### config.mk
export PLATFORM = ihp-sg13g2
export DESIGN_NAME = butterfly_stage_pipe
export DESIGN_NICKNAME = d
export VERILOG_FILES = /design/src/rtl/tq_pkg.sv /design/src/rtl/butterfly_lane_comb.sv /design/src/rtl/butterfly_stage_pipe.sv
export SDC_FILE = /design/constraint.sdc
export NUM_CORES = 2
export LEC_CHECK = 0
export BUFFER_PORTS_ARGS = -buffer_cell sg13g2_buf_4
export CAP_MARGIN = 20
export CORE_UTILIZATION = 65
export DETAILED_ROUTE_END_ITERATION = 6
export GPL_TIMING_DRIVEN = 0
export PLACE_DENSITY = 0.88
export SETUP_SLACK_MARGIN = 0.4
export SLEW_MARGIN = 20
export SYNTH_ARGS = -nofsm -noshare
export SYNTH_HDL_FRONTEND = slang
export SYNTH_SLANG_ARGS = --single-unit
### constraint.sdc
create_clock -name clk -period 7.85 [get_ports clk]
set_clock_uncertainty 0.2 [all_clocks]
set_input_delay 1.1775 -clock clk [delete_from_list [all_inputs] [get_ports clk]]
set_output_delay 1.1775 -clock clk [all_outputs]
set_load 0.005 [all_outputs]
### src/rtl/tq_pkg.sv
// Shared constants and helpers for the forward integer transform datapath.
package tq_pkg;

    localparam logic [1:0] SIZE_4  = 2'd0;
    localparam logic [1:0] SIZE_8  = 2'd1;
    localparam logic [1:0] SIZE_16 = 2'd2;
    localparam logic [1:0] SIZE_32 = 2'd3;

    // Lane count for a size code, clamped to the number of physical lanes.
    function automatic int unsigned size_to_n(input logic [1:0] code, input int unsigned n_max);
        int unsigned n;
        n = 32'd4 << code;
        return (n > n_max) ? n_max : n;
    endfunction

    // Bit offset of lane j in a flat bus of w-bit lanes.
    function automatic int lane_lsb(input int lane, input int w);
        return lane * w;
    endfunction

endpackage

### src/rtl/butterfly_lane_comb.sv
// Combinational first-stage butterfly over all lanes for the selected size, or sign-extended pass-through.
module butterfly_lane_comb
    import tq_pkg::*;
#(
    parameter int unsigned IN_W  = 17,
    parameter int unsigned N_MAX = 32
) (
    input  logic [N_MAX*IN_W-1:0]     data,
    input  logic [1:0]                size,
    input  logic                      enable,
    output logic [N_MAX*(IN_W+1)-1:0] result_c
);

    localparam int unsigned OW = IN_W + 1;

    for (genvar j = 0; j < int'(N_MAX); j++) begin : g_lane
        logic signed [IN_W-1:0]  self;
        logic [3:0][OW-1:0]      by_size;
        logic signed [OW-1:0]    lane_out;

        assign self = data[lane_lsb(j, int'(IN_W)) +: IN_W];

        // Per-size candidate: mirror partner is the constant lane N-1-j.
        for (genvar s = 0; s < 4; s++) begin : g_size
            localparam int N = int'(size_to_n(2'(s), N_MAX));
            if (j < N / 2) begin : g_sum
                logic signed [IN_W-1:0] mirror;
                assign mirror     = data[lane_lsb(N - 1 - j, int'(IN_W)) +: IN_W];
                assign by_size[s] = OW'(self) + OW'(mirror);
            end else if (j < N) begin : g_diff
                logic signed [IN_W-1:0] mirror;
                assign mirror     = data[lane_lsb(N - 1 - j, int'(IN_W)) +: IN_W];
                assign by_size[s] = OW'(mirror) - OW'(self);
            end else begin : g_pass
                assign by_size[s] = OW'(self);
            end
        end

        assign lane_out = enable ? by_size[size] : OW'(self);
        assign result_c[lane_lsb(j, int'(OW)) +: OW] = lane_out;
    end

endmodule

### src/rtl/butterfly_stage_pipe.sv
// Pipelined first-stage butterfly: valid/ready handshake, output register, block row counter and size/enable latch.
module butterfly_stage_pipe
    import tq_pkg::*;
#(
    parameter int unsigned IN_W  = 17,
    parameter int unsigned N_MAX = 32,
    parameter int unsigned CNT_W = 5
) (
    input  logic                      clk,
    input  logic                      rst,
    input  logic                      i_valid,
    output logic                      i_ready,
    input  logic                      i_enable,
    input  logic [1:0]                i_size,
    input  logic [N_MAX*IN_W-1:0]     i_data,
    output logic                      o_valid,
    input  logic                      o_ready,
    output logic [N_MAX*(IN_W+1)-1:0] o_data,
    output logic                      o_last,
    output logic [1:0]                o_size
);

    localparam int unsigned OUT_W = N_MAX * (IN_W + 1);

    logic [CNT_W-1:0] row_cnt, row_cnt_n;
    logic [1:0]       size_q, size_q_n;
    logic             en_q, en_q_n;
    logic             o_valid_n, o_last_n;
    logic [OUT_W-1:0] o_data_n;
    logic [1:0]       o_size_n;

    logic             accept;
    logic             first_row;
    logic [1:0]       size_eff;
    logic             en_eff;
    logic             last_c;
    logic [OUT_W-1:0] bfly_c;

    assign i_ready = !o_valid || o_ready;

    butterfly_lane_comb #(
        .IN_W  (IN_W),
        .N_MAX (N_MAX)
    ) u_lanes (
        .data     (i_data),
        .size     (size_eff),
        .enable   (en_eff),
        .result_c (bfly_c)
    );

    // The first row of a block takes size/enable from the inputs; later rows use the held copy.
    always_comb begin
        accept    = i_valid && i_ready;
        first_row = (row_cnt == '0);
        size_eff  = first_row ? i_size   : size_q;
        en_eff    = first_row ? i_enable : en_q;
        last_c    = (row_cnt == CNT_W'(size_to_n(size_eff, N_MAX) - 1));
    end

    always_comb begin
        row_cnt_n = row_cnt;
        size_q_n  = size_q;
        en_q_n    = en_q;
        o_valid_n = o_valid;
        o_data_n  = o_data;
        o_last_n  = o_last;
        o_size_n  = o_size;
        if (accept) begin
            o_valid_n = 1'b1;
            o_data_n  = bfly_c;
            o_last_n  = last_c;
            o_size_n  = size_eff;
            size_q_n  = size_eff;
            en_q_n    = en_eff;
            row_cnt_n = last_c ? '0 : row_cnt + CNT_W'(1);
        end else if (o_ready) begin
            o_valid_n = 1'b0;
        end
    end

    always_ff @(posedge clk) begin
        if (rst) begin
            row_cnt <= '0;
            size_q  <= '0;
            en_q    <= 1'b0;
            o_valid <= 1'b0;
            o_data  <= '0;
            o_last  <= 1'b0;
            o_size  <= '0;
        end else begin
            row_cnt <= row_cnt_n;
            size_q  <= size_q_n;
            en_q    <= en_q_n;
            o_valid <= o_valid_n;
            o_data  <= o_data_n;
            o_last  <= o_last_n;
            o_size  <= o_size_n;
        end
    end

endmodule

### ihp-sg13g2_excerpts/config.mk
# Some lines of ihp-sg13g2/config.mk
# The design's config.mk overrides what is set with ?=.
export DONT_USE_CELLS += \
sg13g2_lgcp_1 \
sg13g2_sighold \
sg13g2_slgcp_1 \
sg13g2_dfrbp_2
export CORE_MARGIN ?= 17.5
export PLACE_DENSITY ?= 0.65
export MIN_ROUTING_LAYER    ?= Metal2
export MAX_ROUTING_LAYER    ?= Metal5
### ihp-sg13g2_excerpts/tech.lef
# Some lines of ihp-sg13g2/lef/sg13g2_tech.lef
LAYER Metal1
  TYPE ROUTING ;
  DIRECTION HORIZONTAL ;
  PITCH 0.42 ;
  WIDTH 0.16 ;
END Metal1
LAYER Metal2
  TYPE ROUTING ;
  DIRECTION VERTICAL ;
  PITCH 0.48 ;
  WIDTH 0.20 ;
END Metal2
LAYER Metal3
  TYPE ROUTING ;
  DIRECTION HORIZONTAL ;
  PITCH 0.42 ;
  WIDTH 0.20 ;
END Metal3
LAYER Metal4
  TYPE ROUTING ;
  DIRECTION VERTICAL ;
  PITCH 0.48 ;
  WIDTH 0.20 ;
END Metal4
LAYER Metal5
  TYPE ROUTING ;
  DIRECTION HORIZONTAL ;
  PITCH 0.42 ;
  WIDTH 0.20 ;
END Metal5
# Some lines of ihp-sg13g2/lef/sg13g2_stdcell.lef
SITE CoreSite
  CLASS CORE ;
  SIZE 0.48 BY 3.78 ;
END CoreSite
### ihp-sg13g2_excerpts/setRC.tcl
# Some lines of ihp-sg13g2/setRC.tcl
# Resistance in kohm and capacitance in pF, per um of wire. Final timing uses extracted values instead.
set_layer_rc -layer Metal2 -resistance 2.53519E-03 -capacitance 1.69121E-04
set_layer_rc -layer Metal3 -resistance 1.54329E-03 -capacitance 1.82832E-04
set_layer_rc -layer Metal4 -resistance 6.31424E-04 -capacitance 1.66454E-04
set_layer_rc -layer Metal5 -resistance 6.84051E-04 -capacitance 8.57431E-05
set_wire_rc -signal -resistance 2.07259E-03 -capacitance 1.73072E-04
set_wire_rc -clock -resistance 2.48603E-03 -capacitance 1.44812E-04
### ihp-sg13g2_excerpts/cells.lib
/* An excerpt, not the whole library; the values are those that the flow read. It holds, for a
   selection of cell families, the type with the most instances after synthesis. It also covers part
   of the worst setup path after synthesis. Delay tables are given for some arcs of that path, cut
   to the rows and columns near its slews and loads. Of an arc's conditions, only those that set its
   delay on the path are kept. Other cells, attributes and tables are omitted. */
/* ihp-sg13g2/lib/sg13g2_stdcell_typ_1p20V_25C.lib */
library (sg13g2_stdcell_typ_1p20V_25C) {
  delay_model : table_lookup;
  capacitive_load_unit (1,pf);
  leakage_power_unit : "1pW";
  time_unit : "1ns";
  voltage_unit : "1V";
  input_threshold_pct_fall : 50;
  input_threshold_pct_rise : 50;
  nom_temperature : 25;
  nom_voltage : 1.2;
  output_threshold_pct_fall : 50;
  output_threshold_pct_rise : 50;
  slew_lower_threshold_pct_fall : 20;
  slew_lower_threshold_pct_rise : 20;
  slew_upper_threshold_pct_fall : 80;
  slew_upper_threshold_pct_rise : 80;
  operating_conditions (sg13g2_stdcell_typ_1p20V_25C) {
    process : 1;
    temperature : 25;
    voltage : 1.2;
  }
  lu_table_template (TIMING_DELAY_7x7ds1) {
    variable_1 : input_net_transition;
    variable_2 : total_output_net_capacitance;
  }
  cell (sg13g2_a21o_1) {
    area : 12.7008;
    pin (X) {
      direction : "output";
      function : "((A1*A2)+B1)";
      timing () {
        related_pin : "A2";
        timing_sense : positive_unate;
        timing_type : combinational;
        when : "!B1";
        cell_fall (TIMING_DELAY_7x7ds1) {
          index_1 ("0.0186, 0.0966");
          index_2 ("0.001, 0.0234, 0.039");
          values ( \
            "0.100553, 0.165033, 0.201213", \
            "0.131804, 0.196942, 0.23306" \
          );
        }
      }
    }
    pin (A1) {
      direction : "input";
      capacitance : 0.00271758;
      rise_capacitance : 0.00270998;
      fall_capacitance : 0.00272519;
    }
    pin (A2) {
      direction : "input";
      capacitance : 0.00280734;
      rise_capacitance : 0.00285139;
      fall_capacitance : 0.00276328;
    }
    pin (B1) {
      direction : "input";
      capacitance : 0.00263163;
      rise_capacitance : 0.00269596;
      fall_capacitance : 0.00256731;
    }
  }
  cell (sg13g2_buf_1) {
    area : 7.2576;
    cell_leakage_power : 110.317;
    pin (X) {
      direction : "output";
      function : "A";
    }
    pin (A) {
      direction : "input";
      capacitance : 0.00226339;
      rise_capacitance : 0.00229273;
      fall_capacitance : 0.00223405;
    }
  }
  cell (sg13g2_buf_2) {
    area : 9.072;
    pin (X) {
      direction : "output";
      function : "A";
      timing () {
        related_pin : "A";
        timing_sense : positive_unate;
        timing_type : combinational;
        cell_fall (TIMING_DELAY_7x7ds1) {
          index_1 ("0.0186, 0.0966, 0.174");
          index_2 ("0.001, 0.0468");
          values ( \
            "0.0610477, 0.122568", \
            "0.0973287, 0.160149", \
            "0.121182, 0.185907" \
          );
        }
      }
    }
    pin (A) {
      direction : "input";
      capacitance : 0.00261926;
      rise_capacitance : 0.002663;
      fall_capacitance : 0.00257552;
    }
  }
  cell (sg13g2_nand2_1) {
    area : 7.2576;
    cell_leakage_power : 81.2456;
    pin (Y) {
      direction : "output";
      function : "!(A*B)";
    }
    pin (A) {
      direction : "input";
      capacitance : 0.00288593;
      rise_capacitance : 0.00292764;
      fall_capacitance : 0.00284422;
    }
    pin (B) {
      direction : "input";
      capacitance : 0.00297812;
      rise_capacitance : 0.00309603;
      fall_capacitance : 0.0028602;
    }
  }
  cell (sg13g2_nor2_1) {
    area : 7.2576;
    cell_leakage_power : 82.9235;
    pin (Y) {
      direction : "output";
      function : "!(A+B)";
    }
    pin (A) {
      direction : "input";
      capacitance : 0.00304068;
      rise_capacitance : 0.00301218;
      fall_capacitance : 0.00306918;
    }
    pin (B) {
      direction : "input";
      capacitance : 0.00291906;
      rise_capacitance : 0.00299277;
      fall_capacitance : 0.00284534;
    }
  }
  cell (sg13g2_nor4_2) {
    area : 21.7728;
    pin (Y) {
      direction : "output";
      function : "!(A+B+C+D)";
      timing () {
        related_pin : "B";
        timing_sense : negative_unate;
        timing_type : combinational;
        cell_rise (TIMING_DELAY_7x7ds1) {
          index_1 ("0.0186, 0.0966");
          index_2 ("0.001, 0.0468");
          values ( \
            "0.106402, 0.381209", \
            "0.131772, 0.407908" \
          );
        }
      }
    }
    pin (A) {
      direction : "input";
      capacitance : 0.00575888;
      rise_capacitance : 0.00569235;
      fall_capacitance : 0.0058254;
    }
    pin (B) {
      direction : "input";
      capacitance : 0.00571716;
      rise_capacitance : 0.00569981;
      fall_capacitance : 0.0057345;
    }
    pin (C) {
      direction : "input";
      capacitance : 0.00567206;
      rise_capacitance : 0.00570015;
      fall_capacitance : 0.00564397;
    }
    pin (D) {
      direction : "input";
      capacitance : 0.00553397;
      rise_capacitance : 0.00571868;
      fall_capacitance : 0.00534926;
    }
  }
  cell (sg13g2_o21ai_1) {
    area : 9.072;
    cell_leakage_power : 126.64;
    pin (Y) {
      direction : "output";
      function : "!((A1+A2)*B1)";
    }
    pin (A1) {
      direction : "input";
      capacitance : 0.00337155;
      rise_capacitance : 0.00346418;
      fall_capacitance : 0.00327892;
    }
    pin (A2) {
      direction : "input";
      capacitance : 0.0033406;
      rise_capacitance : 0.00352754;
      fall_capacitance : 0.00315366;
    }
    pin (B1) {
      direction : "input";
      capacitance : 0.00320963;
      rise_capacitance : 0.00329962;
      fall_capacitance : 0.00311964;
    }
  }
  cell (sg13g2_xnor2_1) {
    area : 14.5152;
    cell_leakage_power : 194.767;
    pin (Y) {
      direction : "output";
      function : "!(A^B)";
      timing () {
        related_pin : "B";
        timing_sense : positive_unate;
        timing_type : combinational;
        when : "A";
        cell_fall (TIMING_DELAY_7x7ds1) {
          index_1 ("0.0186, 0.0966");
          index_2 ("0.001, 0.0234, 0.039");
          values ( \
            "0.0719399, 0.16319, 0.226812", \
            "0.103958, 0.197621, 0.261463" \
          );
        }
      }
    }
    pin (A) {
      direction : "input";
      capacitance : 0.00562179;
      rise_capacitance : 0.00565498;
      fall_capacitance : 0.0055886;
    }
    pin (B) {
      direction : "input";
      capacitance : 0.00508831;
      rise_capacitance : 0.00510961;
      fall_capacitance : 0.00506701;
    }
  }
}
Use of the excerpt's cells after synthesis

Instances and area:

| library cell                  | number | area of all instances (µm²) |
|---|---|---|
| nor2_1                        | 1878   | 13629.8 |
| buf_1                         | 1195   | 8672.8 |
| nand2_1                       | 1194   | 8665.6 |
| o21ai_1                       | 1159   | 10514.4 |
| xnor2_1                       | 1135   | 16474.8 |
| buf_2                         | 345    | 3129.8 |
| a21o_1                        | 235    | 2984.7 |
| nor4_2                        | 28     | 609.6 |
| types not in the excerpt (32) | 5148   | 75262.6 |
| all cells                     | 12317  | 139944.2 |

Slew, load and delay along the worst setup path after synthesis

OpenSTA, ideal clock, no wires.

Path type: input port to flip-flop
Arrival at the input port: 1.1775 ns

Arcs:

| library cell | timing arc | transitions  | input transition (ns) | output load (pF) | cell delay (ns) | output arrival (ns) |
|---|---|---|---|---|---|---|
| buf_8        | A to X     | fall to fall | 0.0000                | 0.0281           | 0.0637          | 1.2412 |
| a21o_1       | B1 to X    | fall to fall | 0.0255                | 0.0059           | 0.1072          | 1.3484 |
| a221oi_1     | B1 to Y    | fall to rise | 0.0360                | 0.0027           | 0.1163          | 1.4648 |
| buf_2        | A to X     | rise to rise | 0.1035                | 0.0090           | 0.1081          | 1.5729 |
| o21ai_1      | A2 to Y    | rise to fall | 0.0340                | 0.0058           | 0.0646          | 1.6375 |
| a21o_1       | A2 to X    | fall to fall | 0.0607                | 0.0036           | 0.1248          | 1.7623 |
| buf_4        | A to X     | fall to fall | 0.0294                | 0.0167           | 0.0785          | 1.8409 |
| a21o_1       | A1 to X    | fall to fall | 0.0282                | 0.0036           | 0.1029          | 1.9438 |
| buf_4        | A to X     | fall to fall | 0.0297                | 0.0143           | 0.0770          | 2.0208 |
| a221oi_1     | C1 to Y    | fall to rise | 0.0264                | 0.0039           | 0.0851          | 2.1059 |
| buf_4        | A to X     | rise to rise | 0.1192                | 0.0209           | 0.1378          | 2.2437 |
| nor4_2       | A to Y     | rise to fall | 0.0420                | 0.0088           | 0.0481          | 2.2918 |
| nor4_2       | B to Y     | fall to rise | 0.0586                | 0.0155           | 0.2065          | 2.4983 |
| nor4_1       | B to Y     | rise to fall | 0.1918                | 0.0026           | 0.0917          | 2.5900 |
| or3_1        | A to X     | fall to fall | 0.0584                | 0.0026           | 0.1520          | 2.7420 |
| buf_2        | A to X     | fall to fall | 0.0332                | 0.0112           | 0.0816          | 2.8236 |
| xnor2_1      | B to Y     | fall to fall | 0.0309                | 0.0055           | 0.0954          | 2.9190 |
| and3_1       | B to X     | fall to fall | 0.0616                | 0.0026           | 0.0900          | 3.0091 |
| or4_1        | A to X     | fall to fall | 0.0234                | 0.0030           | 0.1955          | 3.2046 |
| a221oi_1     | A2 to Y    | fall to rise | 0.0420                | 0.0014           | 0.1314          | 3.3360 |

Data arrival time: 3.3360 ns
Required time: 7.5120 ns
Slack: 4.1761 ns

==> impl_metrics.json <==
{
  "worst_pin_slew_ps": 1120,
  "finalSetupViolCount": 0,
  "fin_crit_ps": 6090,
  "max-cap-violations": 0,
  "core_mm2": 0.214,
  "yosysUniqueCellTypes": 40,
  "slew_viol_final": 0,
  "start_kind": "primary input",
  "ant_nets": 0,
  "critPathRequiredTime_ps": 7880,
  "p_leak_nw": 4090,
  "grt_setup_unrepaired": "false",
  "synth_flop_cell": "dfrbpq_1",
  "dieArea_mm2": 0.249,
  "place.port_buffers": 623,
  "cp_max_fo": 8,
  "track_usage": 0.362,
  "synth_cells": 12317,
  "insertion_delay_ps": 380,
  "nFillCells": 10165,
  "antenna_found_initial": 36,
  "powerDensity_mw_per_mm2": 75.8,
  "initial_core_util": 0.654,
  "synth_seq_area_share": 0.205,
  "end_kind": "flop",
  "wl_per_cell_um": 50.5,
  "ys_seq_elements": 586,
  "nWellTaps": 0,
  "cp_common_cell": "buf_1",
  "violations": "max-fanout violations",
  "p_int_mw": 7.76,
  "numCtsBuffers": 91,
  "tns_ps": 0,
  "die_x_um": 499,
  "std_cell_rows": 122,
  "drive_gt1_frac": 0.0871,
  "drv_fanout": 7,
  "path_clk_slew_ps": 20,
  "p_comb_frac": 0.405,
  "grt_overflow": 0,
  "postCtsSetupBuffers": 0,
  "cp.arrival_ps": 6120,
  "htree_levels": 4,
  "routabilityCongestion": 0.737,
  "post-route-util": 0.768,
  "nets": 15036,
  "routed_via_density": 7.94,
  "grt_max_degree": 17,
  "power_mw": 12.4,
  "clockPowerShare": 0.236,
  "vias": 115496,
  "crit_type": "in -> reg",
  "dr_wl_metal4_um": 204000,
  "critPathSlowestCell": "buf_1",
  "syn_avg_cell_area_um2": 11.4,
  "ys_warn_count": 1,
  "die_h_um": 499,
  "relSlewSlack": 0.552,
  "cpPeakStageDelay_ps": 610,
  "routed_wl_um": 734000,
  "period_share": 0.776,
  "cts_tree": "built",
  "syn2layout_area_growth_pct": 17.4,
  "drt-metal2-wl_um": 211000,
  "setup_ws_ps": 1760,
  "power.switching_mw": 4.69,
  "max_freq_ghz": 0.164,
  "dp_slack_ps": 1750,
  "dr.pass1.iters": 7,
  "seq_power_share": 0.359,
  "syn_area_mm2": 0.140,
  "hpwl_um": 613000,
  "path_cells": "buf_4, and3_1, a21oi_1, buf_4, buf_1, buf_2, buf_1, buf_2, buf_1, buf_2, buf_1, buf_2, buf_1, o21ai_1, a221oi_1, nor3_1",
  "routed-wl-metal3_um": 263000,
  "ios": 1132,
  "cts_hold_buf": 0,
  "cts_buffer_depth": 3,
  "finalHoldViolations": 0,
  "drt_iter0_markers": 22328,
  "grt_pass1_wl_um": 953000,
  "cts-root-buf": "buf_16",
  "ir_drop_mv": 3.50,
  "cts_resized": 0,
  "outcome": "finished with violations",
  "swShare": 0.377,
  "drcViolationCount": 0,
  "grt_pass1_vias": 95098,
  "min_path_type": "reg -> reg",
  "clock-sinks": 586
}
-- power by group through the flow --
| stage | logic (mW) | registers (mW) | clock network [mW] |
|---|---|---|---|
| detailed placement | 4.62 | 4.49 | 0 |
| CTS | 4.64 | 4.46 | 2.85 |
| floorplan | 2.48 | 4.46 | 0 |
| global placement | 4.19 | 4.48 | 0 |
| finish | 5.04 | 4.47 | 2.94 |
| global route | 5.01 | 4.48 | 2.97 |
-- cells in the final DEF, fill, tap and decap left out, types with 47 or more instances in the layout --
| cell type | n |
|---|---|
| buf_1 | 2062 |
| nor2_1 | 1878 |
| nand2_1 | 1194 |
| o21ai_1 | 1159 |
| xnor2_1 | 1135 |
| a21oi_1 | 975 |
| buf_4 | 710 |
| nor3_1 | 642 |
| dfrbpq_1 | 586 |
| tiehi | 586 |
| inv_1 | 388 |
| nand3_1 | 376 |
| buf_2 | 345 |
| a221oi_1 | 313 |
| nand2b_1 | 246 |
| a21o_1 | 235 |
| nor2b_1 | 210 |
| a22oi_1 | 205 |
| and2_1 | 179 |
| xor2_1 | 148 |
| nor4_1 | 148 |
| nand4_1 | 117 |
| or2_1 | 112 |
| buf_16 | 98 |
| or3_1 | 80 |
| and3_1 | 77 |
| mux2_1 | 53 |
| antennanp | 50 |
| nand3b_1 | 47 |
-- critical path: cells and delay by family --
family                 cells  cell delay [ps]
AOI/OAI and AO/OA          3              820
and+or+nand+nor            2              220
buffers and inverters     11             3820
-- logic make-up after synthesis --
group | count (synthesis) | share of synthesized area
flip-flops | 586 | 0.205
XOR/XNOR | 1283 | 0.133
AND/OR/NAND/NOR | 5414 | 0.326
multiplexers | 76 | 0.0131
other | 1 | 0.0000519
AO/OA/AOI/OAI | 2894 | 0.209
buffers and inverters | 2063 | 0.114
-- cell type report --
| type | instances | area, um^2 | area share |
|---|---|---|---|
| Tie cell | 586 | 4250 | 0.0259 |
| Multi-Input combinational cell | 9667 | 95300 | 0.580 |
| Inverter | 408 | 2260 | 0.0137 |
| Buffer | 1655 | 13700 | 0.0836 |
| Antenna cell | 50 | 272 | 0.00166 |
| Timing Repair Buffer | 1490 | 15300 | 0.0934 |
| Clock buffer | 98 | 4450 | 0.0271 |
| Sequential cell | 586 | 28700 | 0.175 |
-- registers in the layout (all words and copies together), names as in the netlist --
signal	cells
o_last	1
en_q	1
size_q	2
o_data	576
row_cnt	5
o_valid	1
-- Yosys cell counts, types with 2 or more instances --
| cell type | count | share of area |
|---|---|---|
| a21o_1 | 235 | 0.021 |
| a21oi_1 | 975 | 0.063 |
| a21oi_2 | 7 | 0.00073 |
| a221oi_1 | 313 | 0.032 |
| a22oi_1 | 205 | 0.016 |
| and2_1 | 179 | 0.012 |
| and3_1 | 77 | 0.0070 |
| and3_2 | 3 | 0.00027 |
| and4_1 | 26 | 0.0027 |
| buf_1 | 1195 | 0.062 |
| buf_2 | 345 | 0.022 |
| buf_4 | 87 | 0.0090 |
| buf_8 | 28 | 0.0047 |
| dfrbpq_1 | 586 | 0.21 |
| inv_1 | 388 | 0.015 |
| inv_2 | 20 | 0.0010 |
| mux2_1 | 53 | 0.0069 |
| mux4_1 | 23 | 0.0063 |
| nand2_1 | 1194 | 0.062 |
| nand2b_1 | 246 | 0.016 |
| nand2b_2 | 2 | 0.00021 |
| nand3_1 | 376 | 0.024 |
| nand3b_1 | 47 | 0.0043 |
| nand4_1 | 117 | 0.0091 |
| nor2_1 | 1878 | 0.097 |
| nor2b_1 | 210 | 0.014 |
| nor3_1 | 642 | 0.042 |
| nor3_2 | 18 | 0.0021 |
| nor4_1 | 148 | 0.012 |
| nor4_2 | 28 | 0.0044 |
| o21ai_1 | 1159 | 0.075 |
| or2_1 | 112 | 0.0073 |
| or3_1 | 80 | 0.0073 |
| or4_1 | 28 | 0.0029 |
| xnor2_1 | 1135 | 0.12 |
| xor2_1 | 148 | 0.015 |
-- metal layers --
| metal | GRT usage | share of wire | vias up |
|---|---|---|---|
| Metal1 | - | - | 45491 |
| Metal4 | 0.268 | 0.28 | 4801 |
| Metal3 | 0.515 | 0.36 | 16363 |
| Metal2 | 0.650 | 0.29 | 48841 |
| Metal5 | 0.0482 | 0.078 | - |
-- path summary, 6_finish.rpt --
kind,startpoint,cells after the start,end,slack [ps]
hold reg to reg,o_data[161],2,o_data[161],90
hold / removal,o_data[161],2,o_data[161],90
setup reg to reg,row_cnt[3],18,o_data[156],1920
setup / recovery,i_size[0],16,o_data[156],1760
-- per-stage QoR --
stage | instance area (um^2) | hold slack (ps) | std cells
2_1_floorplan | 144000 | 69.7 | 12902
3_3_place_gp | 153000 | 75.8 | 13525
3_5_place_dp | 160000 | 84.9 | 14391
4_1_cts | 164000 | 92.6 | 14489
5_1_grt | 164000 | 106 | 14522
6_report | 164000 | 88.6 | 14540
No activity file was read; power rests on OpenSTA's default activity.
